<file path="config.mk">
export PLATFORM = ihp-sg13g2
export DESIGN_NAME = div_request_scheduler
export DESIGN_NICKNAME = d
export VERILOG_FILES = /design/src/rtl/div_pkg.sv /design/src/rtl/div_watchdog.sv /design/src/rtl/div_request_scheduler.sv
export SDC_FILE = /design/constraint.sdc
export NUM_CORES = 1
export LEC_CHECK = 0
export BUFFER_PORTS_ARGS = -buffer_cell sg13g2_buf_2
export CAP_MARGIN = 20
export CORE_ASPECT_RATIO = 0.6
export CORE_MARGIN = 18
export CORE_UTILIZATION = 25
export DETAILED_ROUTE_END_ITERATION = 12
export PLACE_DENSITY = 0.58
export SLEW_MARGIN = 20
export SYNTH_ARGS = -nofsm -noshare
export SYNTH_HDL_FRONTEND = slang
export SYNTH_SLANG_ARGS = --single-unit
</file>
<file path="constraint.sdc">
create_clock -name CLK -period 1.2 [get_ports CLK]
set_input_delay 0.06 -clock CLK [delete_from_list [all_inputs] [get_ports CLK]]
set_output_delay 0.06 -clock CLK [all_outputs]
set_load 0.1 [all_outputs]
</file>
<file path="src/rtl/div_pkg.sv">
// Shared types and constants for the divider request scheduler.
package div_pkg;

  localparam int unsigned DIV_W = 32;

  typedef enum logic [1:0] {
    IDLE,
    ISSUE,
    WAIT,
    HOLD
  } state_t;

  // Quotient reported for a divide-by-zero; all ones in every bit.
  localparam logic [DIV_W-1:0] DIV0_COC = '1;

endpackage

</file>
<file path="src/rtl/div_watchdog.sv">
// WAIT-state watchdog: counts cycles spent waiting for the divider and, on expiry,
// drives a registered active-low abort for exactly two cycles.
module div_watchdog #(
  parameter int unsigned TIMEOUT_CYC = 1 << 20
) (
  input  logic clk_i,
  input  logic rst_ni,
  input  logic clear_i,
  input  logic run_i,
  input  logic done_i,
  output logic expire_o,
  output logic busy_o,
  output logic last_o,
  output logic abort_n_o
);

  localparam int unsigned CntW = $clog2(TIMEOUT_CYC + 1);

  logic [CntW-1:0] cnt_q, cnt_d;
  logic [1:0]      abort_cnt_q, abort_cnt_d;
  logic            abort_n_q, abort_n_d;

  assign busy_o    = (abort_cnt_q != 2'd0);
  assign last_o    = (abort_cnt_q == 2'd1);
  // Expire after TIMEOUT_CYC full cycles in WAIT; a done on the same edge wins.
  assign expire_o  = run_i && !done_i && !busy_o && (cnt_q == CntW'(TIMEOUT_CYC - 1));
  assign abort_n_o = abort_n_q;

  always_comb begin
    cnt_d       = cnt_q;
    abort_cnt_d = abort_cnt_q;
    if (clear_i) begin
      cnt_d = '0;
    end else if (run_i && !busy_o && (cnt_q != CntW'(TIMEOUT_CYC))) begin
      cnt_d = cnt_q + 1'b1;
    end
    if (expire_o) begin
      abort_cnt_d = 2'd2;
    end else if (busy_o) begin
      abort_cnt_d = abort_cnt_q - 2'd1;
    end
    abort_n_d = (abort_cnt_d == 2'd0);
  end

  always_ff @(posedge clk_i or negedge rst_ni) begin
    if (!rst_ni) begin
      cnt_q       <= '0;
      abort_cnt_q <= 2'd0;
      abort_n_q   <= 1'b1;
    end else begin
      cnt_q       <= cnt_d;
      abort_cnt_q <= abort_cnt_d;
      abort_n_q   <= abort_n_d;
    end
  end

endmodule

</file>
<file path="src/rtl/div_request_scheduler.sv">
// Sequencer in front of the multi-cycle signed divider: one operation in flight,
// divide-by-zero screening, result held until consumed. Define DIV_TIMEOUT_EN for a WAIT watchdog.
module div_request_scheduler
  import div_pkg::*;
#(
  parameter int unsigned W           = DIV_W,
  parameter int unsigned TIMEOUT_CYC = 1 << 20
) (
  input  logic         CLK,
  input  logic         RSTa,
  input  logic         in_valid,
  output logic         in_ready,
  input  logic [W-1:0] in_num,
  input  logic [W-1:0] in_den,
  output logic         div_start,
  output logic [W-1:0] div_num,
  output logic [W-1:0] div_den,
  input  logic [W-1:0] div_coc,
  input  logic [W-1:0] div_res,
  input  logic         div_done,
  output logic         div_rst_n,
  output logic         out_valid,
  input  logic         out_ready,
  output logic [W-1:0] out_coc,
  output logic [W-1:0] out_res,
  output logic         out_err,
  output logic         out_timeout
);

  state_t       state_q, state_d;
  logic [W-1:0] div_num_q, div_num_d;
  logic [W-1:0] div_den_q, div_den_d;
  logic [W-1:0] out_coc_q, out_coc_d;
  logic [W-1:0] out_res_q, out_res_d;
  logic         out_err_q, out_err_d;
  logic         out_timeout_q, out_timeout_d;

  logic abort_n;
  logic wd_expire;
  logic wd_busy;
  logic wd_last;

`ifdef DIV_TIMEOUT_EN
  div_watchdog #(
    .TIMEOUT_CYC(TIMEOUT_CYC)
  ) u_watchdog (
    .clk_i    (CLK),
    .rst_ni   (RSTa),
    .clear_i  (state_q == ISSUE),
    .run_i    (state_q == WAIT),
    .done_i   (div_done),
    .expire_o (wd_expire),
    .busy_o   (wd_busy),
    .last_o   (wd_last),
    .abort_n_o(abort_n)
  );
`else
  assign wd_expire = 1'b0;
  assign wd_busy   = 1'b0;
  assign wd_last   = 1'b0;
  assign abort_n   = 1'b1;

  logic unused_cfg;
  assign unused_cfg = ^TIMEOUT_CYC;
`endif

  assign in_ready    = (state_q == IDLE);
  assign div_start   = (state_q == ISSUE);
  assign out_valid   = (state_q == HOLD);
  assign div_num     = div_num_q;
  assign div_den     = div_den_q;
  assign out_coc     = out_coc_q;
  assign out_res     = out_res_q;
  assign out_err     = out_err_q;
  assign out_timeout = out_timeout_q;
  assign div_rst_n   = RSTa & abort_n;

  always_comb begin
    state_d       = state_q;
    div_num_d     = div_num_q;
    div_den_d     = div_den_q;
    out_coc_d     = out_coc_q;
    out_res_d     = out_res_q;
    out_err_d     = out_err_q;
    out_timeout_d = out_timeout_q;
    unique case (state_q)
      IDLE: begin
        if (in_valid) begin
          div_num_d     = in_num;
          div_den_d     = in_den;
          out_timeout_d = 1'b0;
          if (in_den == '0) begin
            // Package constant is all ones; replicate its bit to fit any W.
            out_coc_d = {W{DIV0_COC[0]}};
            out_res_d = in_num;
            out_err_d = 1'b1;
            state_d   = HOLD;
          end else begin
            out_err_d = 1'b0;
            state_d   = ISSUE;
          end
        end
      end
      ISSUE: state_d = WAIT;
      WAIT: begin
        // While the divider is being aborted its done output is meaningless.
        if (wd_busy) begin
          if (wd_last) begin
            state_d = HOLD;
          end
        end else if (div_done) begin
          out_coc_d = div_coc;
          out_res_d = div_res;
          state_d   = HOLD;
        end else if (wd_expire) begin
          out_timeout_d = 1'b1;
          out_coc_d     = '0;
          out_res_d     = '0;
        end
      end
      HOLD: begin
        if (out_ready) begin
          state_d = IDLE;
        end
      end
      default: state_d = IDLE;
    endcase
  end

  always_ff @(posedge CLK or negedge RSTa) begin
    if (!RSTa) begin
      state_q       <= IDLE;
      div_num_q     <= '0;
      div_den_q     <= '0;
      out_coc_q     <= '0;
      out_res_q     <= '0;
      out_err_q     <= 1'b0;
      out_timeout_q <= 1'b0;
    end else begin
      state_q       <= state_d;
      div_num_q     <= div_num_d;
      div_den_q     <= div_den_d;
      out_coc_q     <= out_coc_d;
      out_res_q     <= out_res_d;
      out_err_q     <= out_err_d;
      out_timeout_q <= out_timeout_d;
    end
  end

endmodule

</file>
==> results.json, run 1 <==
{
  "synthFlopType": "dfrbpq_1",
  "synthesis.nets": 739,
  "chipWidth_um": 313,
  "timing.critical_path.fanout_max": 8,
  "tapCellCount": 0,
  "top_level_ports": 267,
  "grt_util_all_layers_pct": 7.35,
  "grtUsagemetal3_pct": 13.0,
  "fanout_violations": 1,
  "power_leakage_nw": 1810,
  "hpwl_mm": 27.3,
  "ys_seq_area_share_pct": 55.9,
  "globalRoutemetal2Util_pct": 16.8,
  "fp.coreArea_um2": 44900,
  "synthTopCellsByCount": "dfrbpq_1 (131), and2_1 (67), nand4_1 (66)",
  "routed_wl_mm": 35.8,
  "synth_largest_area_cell": "dfrbpq_1",
  "globalRoute.totalOverflow": 0,
  "vdd.ir_drop.worst_mv": 17.1,
  "grt_max_degree": 17,
  "finish_stage_setup_viols": 0,
  "ys_seq_elements": 131,
  "max-slew-margin-rel_pct": 90.2,
  "post-route-util_pct": 41.4,
  "post_placement_worst_setup_slack_ns": -0.147,
  "drt_pre_antenna_iters": 4,
  "worst_path_required_time_ns": 1.44,
  "clock_tree.root_cell": "buf_8",
  "layout-drive-gt1-share_pct": 34.5,
  "antenna_violating_nets_post_route": 0,
  "clock_tree_from_tritoncts": "done",
  "die-height_um": 202,
  "cts_buffers": 49,
  "finalWorstPathRequiredPeriod_ns": 1.15,
  "antenna_cells_inserted": 0,
  "clk_latency_ns": 0.37,
  "numPortBuffers": 265,
  "areaGrowthSynthToFinish_pct": 61.9,
  "cp_slowest_cell": "dlygate4sd3_1",
  "startpoint_type": "input port",
  "initial_core_util_pct": 25.6,
  "worst-setup-path-type": "input port to flop",
  "fmaxAchievable_ghz": 0.866,
  "synthCells": 606,
  "htree_levels": 5,
  "drv_slew": 0,
  "fp-row-count": 43,
  "post-route-worst-setup-slack_ns": 0.0452,
  "vias": 6308,
  "route.detailed.wl_per_inst_um": 31.6,
  "detail_route.iter0.violations": 185,
  "global_route.usage.metal4_pct": 0.0403,
  "synth_cell_type_count": 21,
  "cp_data_arrival_time_ns": 1.40,
  "timing.critical_path.cells": "dlygate4sd3_1, nor4_2, buf_2, and4_2, buf_8, buf_8, nand4_1, nand4_1",
  "antenna_found_initial": 0,
  "place_congestion": 0.571,
  "mappedNetlistArea_um2": 11500,
  "netlist.area_leader.share_pct": 55.9,
  "grt_pass1_wl_mm": 53.2,
  "via_count_of_the_first_global_routing_pass": 7040,
  "vias_per_cell": 5.57,
  "fp.dieArea_um2": 63100,
  "clock_skew_ns": 0.00396,
  "failed_checks": "max-fanout violations",
  "finalNetCount": 1262,
  "drc_errors": 0,
  "slowest_delay_ns": 0.39,
  "finalCritPeriodShare_pct": 96.2,
  "p_per_area_nw_per_um2": 1520,
  "cts.path.max_buffers": 3,
  "timing.max_cap.violations": 0,
  "post_cts_clock_slew_at_the_launch_and_capture_registers_of_the_worst_setup_and_hold_paths_ns": 0.02,
  "most_crowded_layer_after_global_routing": "Metal2",
  "worstHoldPathType": "input port to flop",
  "synth_top_cells_by_area": "dfrbpq_1 (56%), mux2_1 (10%), nand4_1 (6.3%)",
  "status": "finished, violations left",
  "finalHoldViolCount": 0,
  "synth.most_common_cell": "dfrbpq_1",
  "numClockSinks": 131,
  "synthesis.area_per_instance_um2": 18.9,
  "critical_path.endpoint_type": "flop",
  "yosys_warnings": 1,
  "timing_worst_slew_pin_value_ns": 0.245
}
## cells in the final DEF, fill, tap and decap left out, types with 2 or more instances in the layout
cell,Yosys,layout
buf_2,24,286
dlygate4sd3_1,0,131
dfrbpq_1,131,129
buf_1,22,73
and2_1,67,67
nand4_1,66,66
a22oi_1,65,65
mux2_1,64,64
buf_8,4,58
inv_1,34,37
o21ai_1,34,34
nor2_1,34,33
nand2_1,33,33
buf_16,0,18
buf_4,9,16
nor4_2,8,8
nor2b_1,3,3
nand3_1,2,2
dfrbpq_2,0,2
## power by group
group / total, W / internal [W] / switching, W
Clock: 0.00562 / 0.00397 / 0.00165
Combinational: 0.0130 / 0.00342 / 0.00957
Sequential: 0.00959 / 0.00870 / 0.000884
Total: 0.0282 / 0.0161 / 0.0121
## worst max-delay path: cells and delay by family
kind	cells	cell delay, ns
buf+inv	4	0.70
simple gates	4	0.64
## logic make-up (layout without fill, tap and decap cells)
logic type	Yosys count	after routing	share of synthesized area [%]
simple gates	217	217	18.1
flops	131	131	55.9
compound gates	100	100	8.91
buf+inv	93	619	6.86
mux	64	64	10.1
other cells	1	1	0.0632
## path summary, 6_finish.rpt
check,start,end,slack [ns],cells after the start
setup / recovery,in_den[21],out_res[16],0.05,8
hold / removal,in_den[24],out_res[31],0.15,6
setup reg to reg,state_q[1],out_res[16],0.07,6
hold reg to reg,out_err,out_err,0.31,2
max in group asynchronous,RSTa,div_den[11],0.44,5
min in group asynchronous,RSTa,div_den[10],0.34,2
## sequential cells by signal, indices dropped and copies added (netlist names)
name     count
out_err      1
div_den     32
out_coc     32
div_num     32
state_q      2
out_res     32
## through the flow
stage	hold slack [ns]	cell area, µm²	TNS [ns]	power (W)	instances
finish	0.146	18600	0	0.0282	1132
global placement	0.224	14900	-3.64	0.0223	951
floorplan	0.139	11600	-3.00	0.0192	606
detailed placement	0.219	14900	-3.77	0.0224	951
global route	0.167	18600	-0.0594	0.0293	1132
CTS	0.130	18600	0	0.0283	1136
## layer usage
metal	share of wire, %	wire, µm
Metal3	47	16800
Metal2	52	18700
Metal5	0.020	7
Metal4	0.77	274
## repair_timing
action | 4_1_cts | 5_1_grt
hold buffers | 131 | 0
setup endpoints to repair | 0 | 58
setup buffers | 0 | 5
resized for setup | 0 | 12
endpoints found under the hold margin | 135 | 0
## cell type report
| type | count | area [µm²] |
|---|---|---|
| fillers | 2713 | 26300 |
| flip-flops and latches | 131 | 6420 |
| repair buffers | 531 | 6160 |
| multi-input cells | 381 | 4270 |
| clock buffers | 51 | 1520 |
| inverters | 34 | 185 |
| clock inverters | 3 | 16.3 |
| tie cells | 1 | 7.26 |
Note: power is estimated with default switching activity, not from simulation.
==> inputs of run 2 (changes only) <==
--- a/config.mk
+++ b/config.mk
@@ -5,6 +5,7 @@
 export SDC_FILE = /design/constraint.sdc
 export NUM_CORES = 1
 export LEC_CHECK = 0
+export ABC_AREA = 1
 export BUFFER_PORTS_ARGS = -buffer_cell sg13g2_buf_2
 export CAP_MARGIN = 20
 export CORE_ASPECT_RATIO = 0.6
==> run 2 against run 1 <==
Effect of this change: the flow still finishes with violations (max-fanout violations); count of clock-buffer cells in the layout decreased by 2; sequential cell count unchanged; fmax decreased by 1.8%; critical path type unchanged; critical endpoint is now out_coc[23]; largest power group unchanged.
==> results.json, run 2 <==
{
  "total_power_w": 0.0293,
  "ys_seq_area_share_pct": 55.8,
  "critical_path.endpoint_type": "flop",
  "htree_levels": 5,
  "synth_largest_area_cell": "dfrbpq_1",
  "antenna_found_initial": 0,
  "finalNetCount": 1224,
  "globalRoute.totalOverflow": 0,
  "tapCellCount": 0,
  "die-height_um": 202,
  "global_route.usage.metal4_pct": 0.0134,
  "clock_skew_ns": 0.00712,
  "fmaxAchievable_ghz": 0.850,
  "layout-drive-gt1-share_pct": 47.3,
  "min-delay-start": "div_res[23]",
  "cp_data_arrival_time_ns": 1.43,
  "synthFlopType": "dfrbpq_1",
  "place.detailed.instances": 906,
  "max-slew-margin-rel_pct": 88.1,
  "synth_top_cells_by_area": "dfrbpq_1 (56%), mux2_1 (10%), nor2_2 (7.7%)",
  "fp-row-count": 43,
  "via_count_of_the_first_global_routing_pass": 6242,
  "fanout_violations": 1,
  "combinational_cell_fraction_of_total_power_pct": 48.7,
  "post_cts_clock_slew_at_the_launch_and_capture_registers_of_the_worst_setup_and_hold_paths_ns": 0.02,
  "final_cell_count_no_fill": 1092,
  "synth_cell_type_count": 22,
  "route.detailed.wl_per_inst_um": 30.0,
  "synthTopCellsByCount": "dfrbpq_1 (131), nor2_2 (81), mux2_1 (65)",
  "timing.max_cap.violations": 0,
  "netSwitchingPower_w": 0.0123,
  "hpwl_mm": 24.3,
  "drt_pre_antenna_iters": 4,
  "p_per_area_nw_per_um2": 1610,
  "numPortBuffers": 265,
  "initial_core_util_pct": 25.6,
  "final.hold.worst_slack_ns": 0.0244,
  "clock_tree_from_tritoncts": "done",
  "startpoint_type": "input port",
  "finalHoldViolCount": 0,
  "clock_tree.root_cell": "buf_8",
  "top_level_ports": 267,
  "worst_r2r_startpoint": "state_q[0]",
  "detail_route.iter0.violations": 175,
  "clk_latency_ns": 0.37,
  "ys_seq_elements": 131,
  "worstHoldPathType": "input port to flop",
  "failed_checks": "max-fanout violations",
  "grt_pass1_wl_mm": 47.8,
  "worst_path_required_time_ns": 1.45,
  "cts_buffers": 49,
  "timing_worst_slew_pin_value_ns": 0.298,
  "drc_errors": 0,
  "grt_max_degree": 17,
  "slowest_delay_ns": 0.37,
  "reg2reg_slack_ns": 0.06,
  "vias_per_cell": 5.05,
  "synth.most_common_cell": "dfrbpq_1",
  "cp_slowest_cell": "dlygate4sd3_1",
  "p_clk_share_pct": 19.2,
  "vdd.ir_drop.worst_mv": 24.6,
  "synthesis.nets": 721,
  "layout.cells.most_common": "buf_2",
  "antenna_violating_nets_post_route": 0,
  "seqPwrFrac_pct": 32.1,
  "layout_common_cells": "buf_2 (276), dfrbpq_1 (129), dlygate4sd3_1 (123)",
  "fp.dieArea_um2": 63300,
  "rr_worst_depth": 9,
  "grt_util_all_layers_pct": 6.72,
  "status": "finished, violations left",
  "post-route-util_pct": 40.5,
  "globalRoutemetal2Util_pct": 15.0,
  "chipWidth_um": 313,
  "timing.critical_path.cells": "dlygate4sd3_1, buf_2, nor2_2, nand2_2, nor2_2, nand2_2, nor2_2, nor2b_2, nor2b_2, buf_8, buf_8, nor2_2, nor2b_2",
  "power_leakage_nw": 1850,
  "timing.critical_path.fanout_max": 8,
  "mappedNetlistArea_um2": 11500,
  "finalWorstPathRequiredPeriod_ns": 1.18,
  "place_congestion": 0.593,
  "netlist.area_leader.share_pct": 55.8,
  "power.switching_fraction_pct": 42.1,
  "worst-setup-path-type": "input port to flop",
  "finalCritPeriodShare_pct": 98.0,
  "areaGrowthSynthToFinish_pct": 58.3,
  "critPathLaunch": "in_den[20]",
  "yosys_warnings": 1,
  "internal_power_w": 0.0169,
  "whs_endpoint": "out_res[23]",
  "timing.setup.tns_ns": 0,
  "reg2reg_to": "out_coc[23]",
  "worst_hold_path.num_cells": 5,
  "cts.path.max_buffers": 3,
  "routed_wl_mm": 32.8,
  "antenna_cells_inserted": 0,
  "fp.coreArea_um2": 44900,
  "synthesis.area_per_instance_um2": 19.6,
  "grtUsagemetal3_pct": 12.1,
  "crit_top_cell": "nor2_2",
  "num-fill-cells": 2732,
  "finish_stage_setup_viols": 0,
  "numClockSinks": 131,
  "grt_setup_unrepaired": "yes",
  "synthCells": 588,
  "most_crowded_layer_after_global_routing": "Metal2",
  "vias": 5510,
  "drv_slew": 0
}
run 2: cell types whose count changed in the layout (fill, tap and decap cells not counted), sizes merged, moves of 39 or more:
cell / change
buf: -39
nor2b: +65
nor2: +72
and2: -67
a22oi: -65
nand4: -66
run 2: what timing repair did:
action / 4_1_cts / 5_1_grt
hold buffers: 123 / 0
pin swaps: 0 / 10
endpoints found under the hold margin: 123 / 0
endpoints found under the setup margin: 28 / 61
resized for setup: 4 / 25
setup buffers: 0 / 13
run 2: kinds of logic after synthesis:
family | synth area share, %
buffers and inverters | 7.38
other | 0.0631
multiplexers | 10.3
AND/OR/NAND/NOR | 23.9
flip-flops | 55.8
AO/OA/AOI/OAI | 2.60
run 2: worst max path at each step:
stage                     cells past startpoint           to
final                                        13  out_coc[23]
after global placement                        7   out_res[2]
after CTS                                     9   out_coc[2]
after detailed placement                     12   out_coc[2]
after floorplan                               5   state_q[1]
after global routing                          9  out_coc[15]
run 2: cell type report:
cell class | instances | area, µm² | share of cell area (%)
repair buffers | 486 | 5700 | 31.3
inverters | 53 | 296 | 1.62
flip-flops and latches | 131 | 6420 | 35.3
multi-input cells | 369 | 4260 | 23.4
clock inverters | 3 | 16.3 | 0.0897
clock buffers | 49 | 1500 | 8.26
tie cells | 1 | 7.26 | 0.0399
run 2: routing by layer:
layer / vias up / wire length, µm
Metal5: - / 0
Metal4: 0 / 187
Metal3: 39 / 15800
Metal2: 2498 / 16700
Metal1: 2973 / -
run 2: through the flow:
stage | setup WS, ns | area [µm²]
2_1_floorplan | -0.128 | 11500
3_3_place_gp | -0.0697 | 14300
3_5_place_dp | -0.0699 | 14300
4_1_cts | 0.00499 | 17900
5_1_grt | -0.0361 | 18200
6_report | 0.0242 | 18200
run 2: critical path, delay by kind of cell:
kind,cells,cell delay [ns]
buf+inv,4,0.69
simple gates,9,0.68
run 2: power by group through the flow:
stage / Combinational (W) / Clock (W) / Sequential (W)
final: 0.0143 / 0.00562 / 0.00938
after global routing: 0.0149 / 0.00593 / 0.00954
after CTS: 0.0138 / 0.00569 / 0.00939
after detailed placement: 0.0135 / 0 / 0.00939
after global placement: 0.0135 / 0 / 0.00940
after floorplan: 0.00410 / 0 / 0.0159
==> inputs of run 3 (changes only) <==
--- a/config.mk
+++ b/config.mk
@@ -10,9 +10,9 @@
 export CAP_MARGIN = 20
 export CORE_ASPECT_RATIO = 0.6
 export CORE_MARGIN = 18
-export CORE_UTILIZATION = 25
+export CORE_UTILIZATION = 50
 export DETAILED_ROUTE_END_ITERATION = 12
-export PLACE_DENSITY = 0.58
+export PLACE_DENSITY = 0.94
 export SLEW_MARGIN = 20
 export SYNTH_ARGS = -nofsm -noshare
 export SYNTH_HDL_FRONTEND = slang
==> run 3 against run 2 <==
Effect of this change: the run ends with max-fanout violations, negative setup slack unresolved; hold slack lost 0.011 ns; sequential power grew 2%; sequential cell count is the same; power grew 0.34%; combinational power is essentially flat; clock skew grew 0.0045 ns; first-iteration DRC count grew to 3.6 times the previous value.
==> results.json, run 3 (synthesis gave the netlist of run 2 again) <==
{
  "status": "finished, violations left",
  "failed_checks": "max-fanout violations, negative setup slack",
  "route.detailed.wl_per_inst_um": 34.7,
  "grt_max_degree": 17,
  "post_placement_worst_setup_slack_ns": -0.124,
  "cp_slowest_cell": "dfrbpq_2",
  "areaGrowthSynthToFinish_pct": 53.9,
  "layout_common_cells": "buf_2 (250), dfrbpq_1 (129), dlygate4sd3_1 (105)",
  "num-fill-cells": 748,
  "post-route-worst-setup-slack_ns": -0.0107,
  "vdd.ir_drop.worst_mv": 16.7,
  "worst-setup-path-type": "flop to flop",
  "cts.path.max_buffers": 3,
  "initial_core_util_pct": 51.9,
  "finish_stage_setup_viols": 1,
  "fp.coreArea_um2": 22200,
  "place.detailed.instances": 899,
  "routed_wl_mm": 36.7,
  "finalCritPeriodShare_pct": 101,
  "hpwl_mm": 23.2,
  "tapCellCount": 0,
  "clock_tree_from_tritoncts": "done",
  "crit_top_cell": "nor2_2",
  "clk_latency_ns": 0.37,
  "max-slew-margin-rel_pct": 90.1,
  "detail_route.iter0.violations": 630,
  "critical_path.endpoint_type": "flop",
  "antenna_found_initial": 0,
  "vias_per_cell": 5.84,
  "timing_worst_slew_pin_value_ns": 0.249,
  "finalNetCount": 1191,
  "grt_pass1_wl_mm": 52.6,
  "via_count_of_the_first_global_routing_pass": 6400,
  "globalRoute.totalOverflow": 0,
  "cp_data_arrival_time_ns": 1.45,
  "finalWorstPathRequiredPeriod_ns": 1.21,
  "grt_util_all_layers_pct": 13.3,
  "numPortBuffers": 265,
  "timing.max_cap.violations": 0,
  "htree_levels": 5,
  "drv_slew": 0,
  "startpoint_type": "flop",
  "post-route-util_pct": 79.9,
  "clock_skew_ns": 0.0116,
  "fp.dieArea_um2": 35600,
  "fanout_violations": 1,
  "timing.critical_path.cells": "nor2_2, nand2b_2, o21ai_1, nor2_2, nor2b_2, buf_8, buf_16, nor2_2, nor2b_2",
  "antenna_violating_nets_post_route": 0,
  "final_cell_count_no_fill": 1059,
  "total_power_w": 0.0294,
  "worst_path_required_time_ns": 1.44,
  "top_level_ports": 267,
  "post_cts_clock_slew_at_the_launch_and_capture_registers_of_the_worst_setup_and_hold_paths_ns": 0.03,
  "vias": 6189,
  "finalHoldViolCount": 0,
  "fmaxAchievable_ghz": 0.826,
  "antenna_cells_inserted": 0,
  "fp-row-count": 30,
  "die-height_um": 154,
  "drc_errors": 0,
  "numClockSinks": 131,
  "cts_buffers": 49,
  "p_per_area_nw_per_um2": 1660,
  "clock_tree.root_cell": "buf_8",
  "layout.cells.most_common": "buf_2",
  "place_congestion": 0.616,
  "chipWidth_um": 232,
  "layout-drive-gt1-share_pct": 46.2,
  "worstHoldPathType": "input port to flop",
  "timing.critical_path.fanout_max": 8,
  "power_leakage_nw": 489,
  "slowest_delay_ns": 0.22,
  "drt_pre_antenna_iters": 4
}
-- run 3: changes by cell type in the layout (fill, tap and decap cells not counted), sizes merged --
| cell | previous run | this run |
|---|---|---|
| dlygate4sd2 | 0 | 18 |
| buf | 412 | 379 |
| dlygate4sd3 | 123 | 105 |
-- run 3: routing by layer --
layer   track usage [%]  vias to the layer above  wire [µm]
Metal1                -                     2900          -
Metal2             35.2                     3033      20200
Metal3             18.8                      252      14500
Metal4             1.17                        4       1930
Metal5                0                        -         51
-- run 3: final timing paths --
kind | startpoint | end | slack [ns] | cells past startpoint
setup / recovery | state_q[1] | out_coc[11] | -0.01 | 9
hold / removal | div_res[27] | out_res[27] | 0.01 | 4
setup reg to reg | state_q[1] | out_coc[11] | -0.01 | 9
hold reg to reg | div_num[11] | div_num[11] | 0.30 | 2
max in group asynchronous | RSTa | div_num[3] | 0.72 | 3
min in group asynchronous | RSTa | out_res[8] | 0.11 | 2
-- run 3: final cells by class --
class / instances / area [µm²] / share of cell area [%]
clock buffers: 49 / 1500 / 8.50
clock inverters: 3 / 16.3 / 0.0922
inverters: 53 / 292 / 1.65
multi-input cells: 369 / 4350 / 24.6
flip-flops and latches: 131 / 6420 / 36.3
tie cells: 1 / 7.26 / 0.0410
repair buffers: 453 / 5110 / 28.9
-- run 3: critical path: cells and delay by family (launching register included) --
family                 cells  cell delay, ns
DFF                        1            0.22
and+or+nand+nor            6            0.53
AOI/OAI and AO/OA          1            0.09
buffers and inverters      2            0.24
-- run 3: report_power, final --
group	switching (W)	internal (W)
sequential	0.000914	0.00865
combinational	0.0102	0.00399
clock	0.00169	0.00395
-- run 3: repair_timing --
item / 4_1_cts / 5_1_grt
pin swaps: 0 / 17
resized for setup: 8 / 50
hold buffers: 123 / 0
endpoints found under the setup margin: 23 / 64
endpoints found under the hold margin: 123 / 0
setup buffers: 0 / 16
-- run 3: through the flow --
stage          hold slack [ns]  area [µm²]  TNS [ns]
5_1_grt                0.00557       17700    -0.739
4_1_cts               0.000739       17700         0
2_1_floorplan            0.157       11500     -7.92
3_3_place_gp             0.249       14100         0
3_5_place_dp             0.260       14100     -1.50
6_report                0.0134       17700   -0.0107
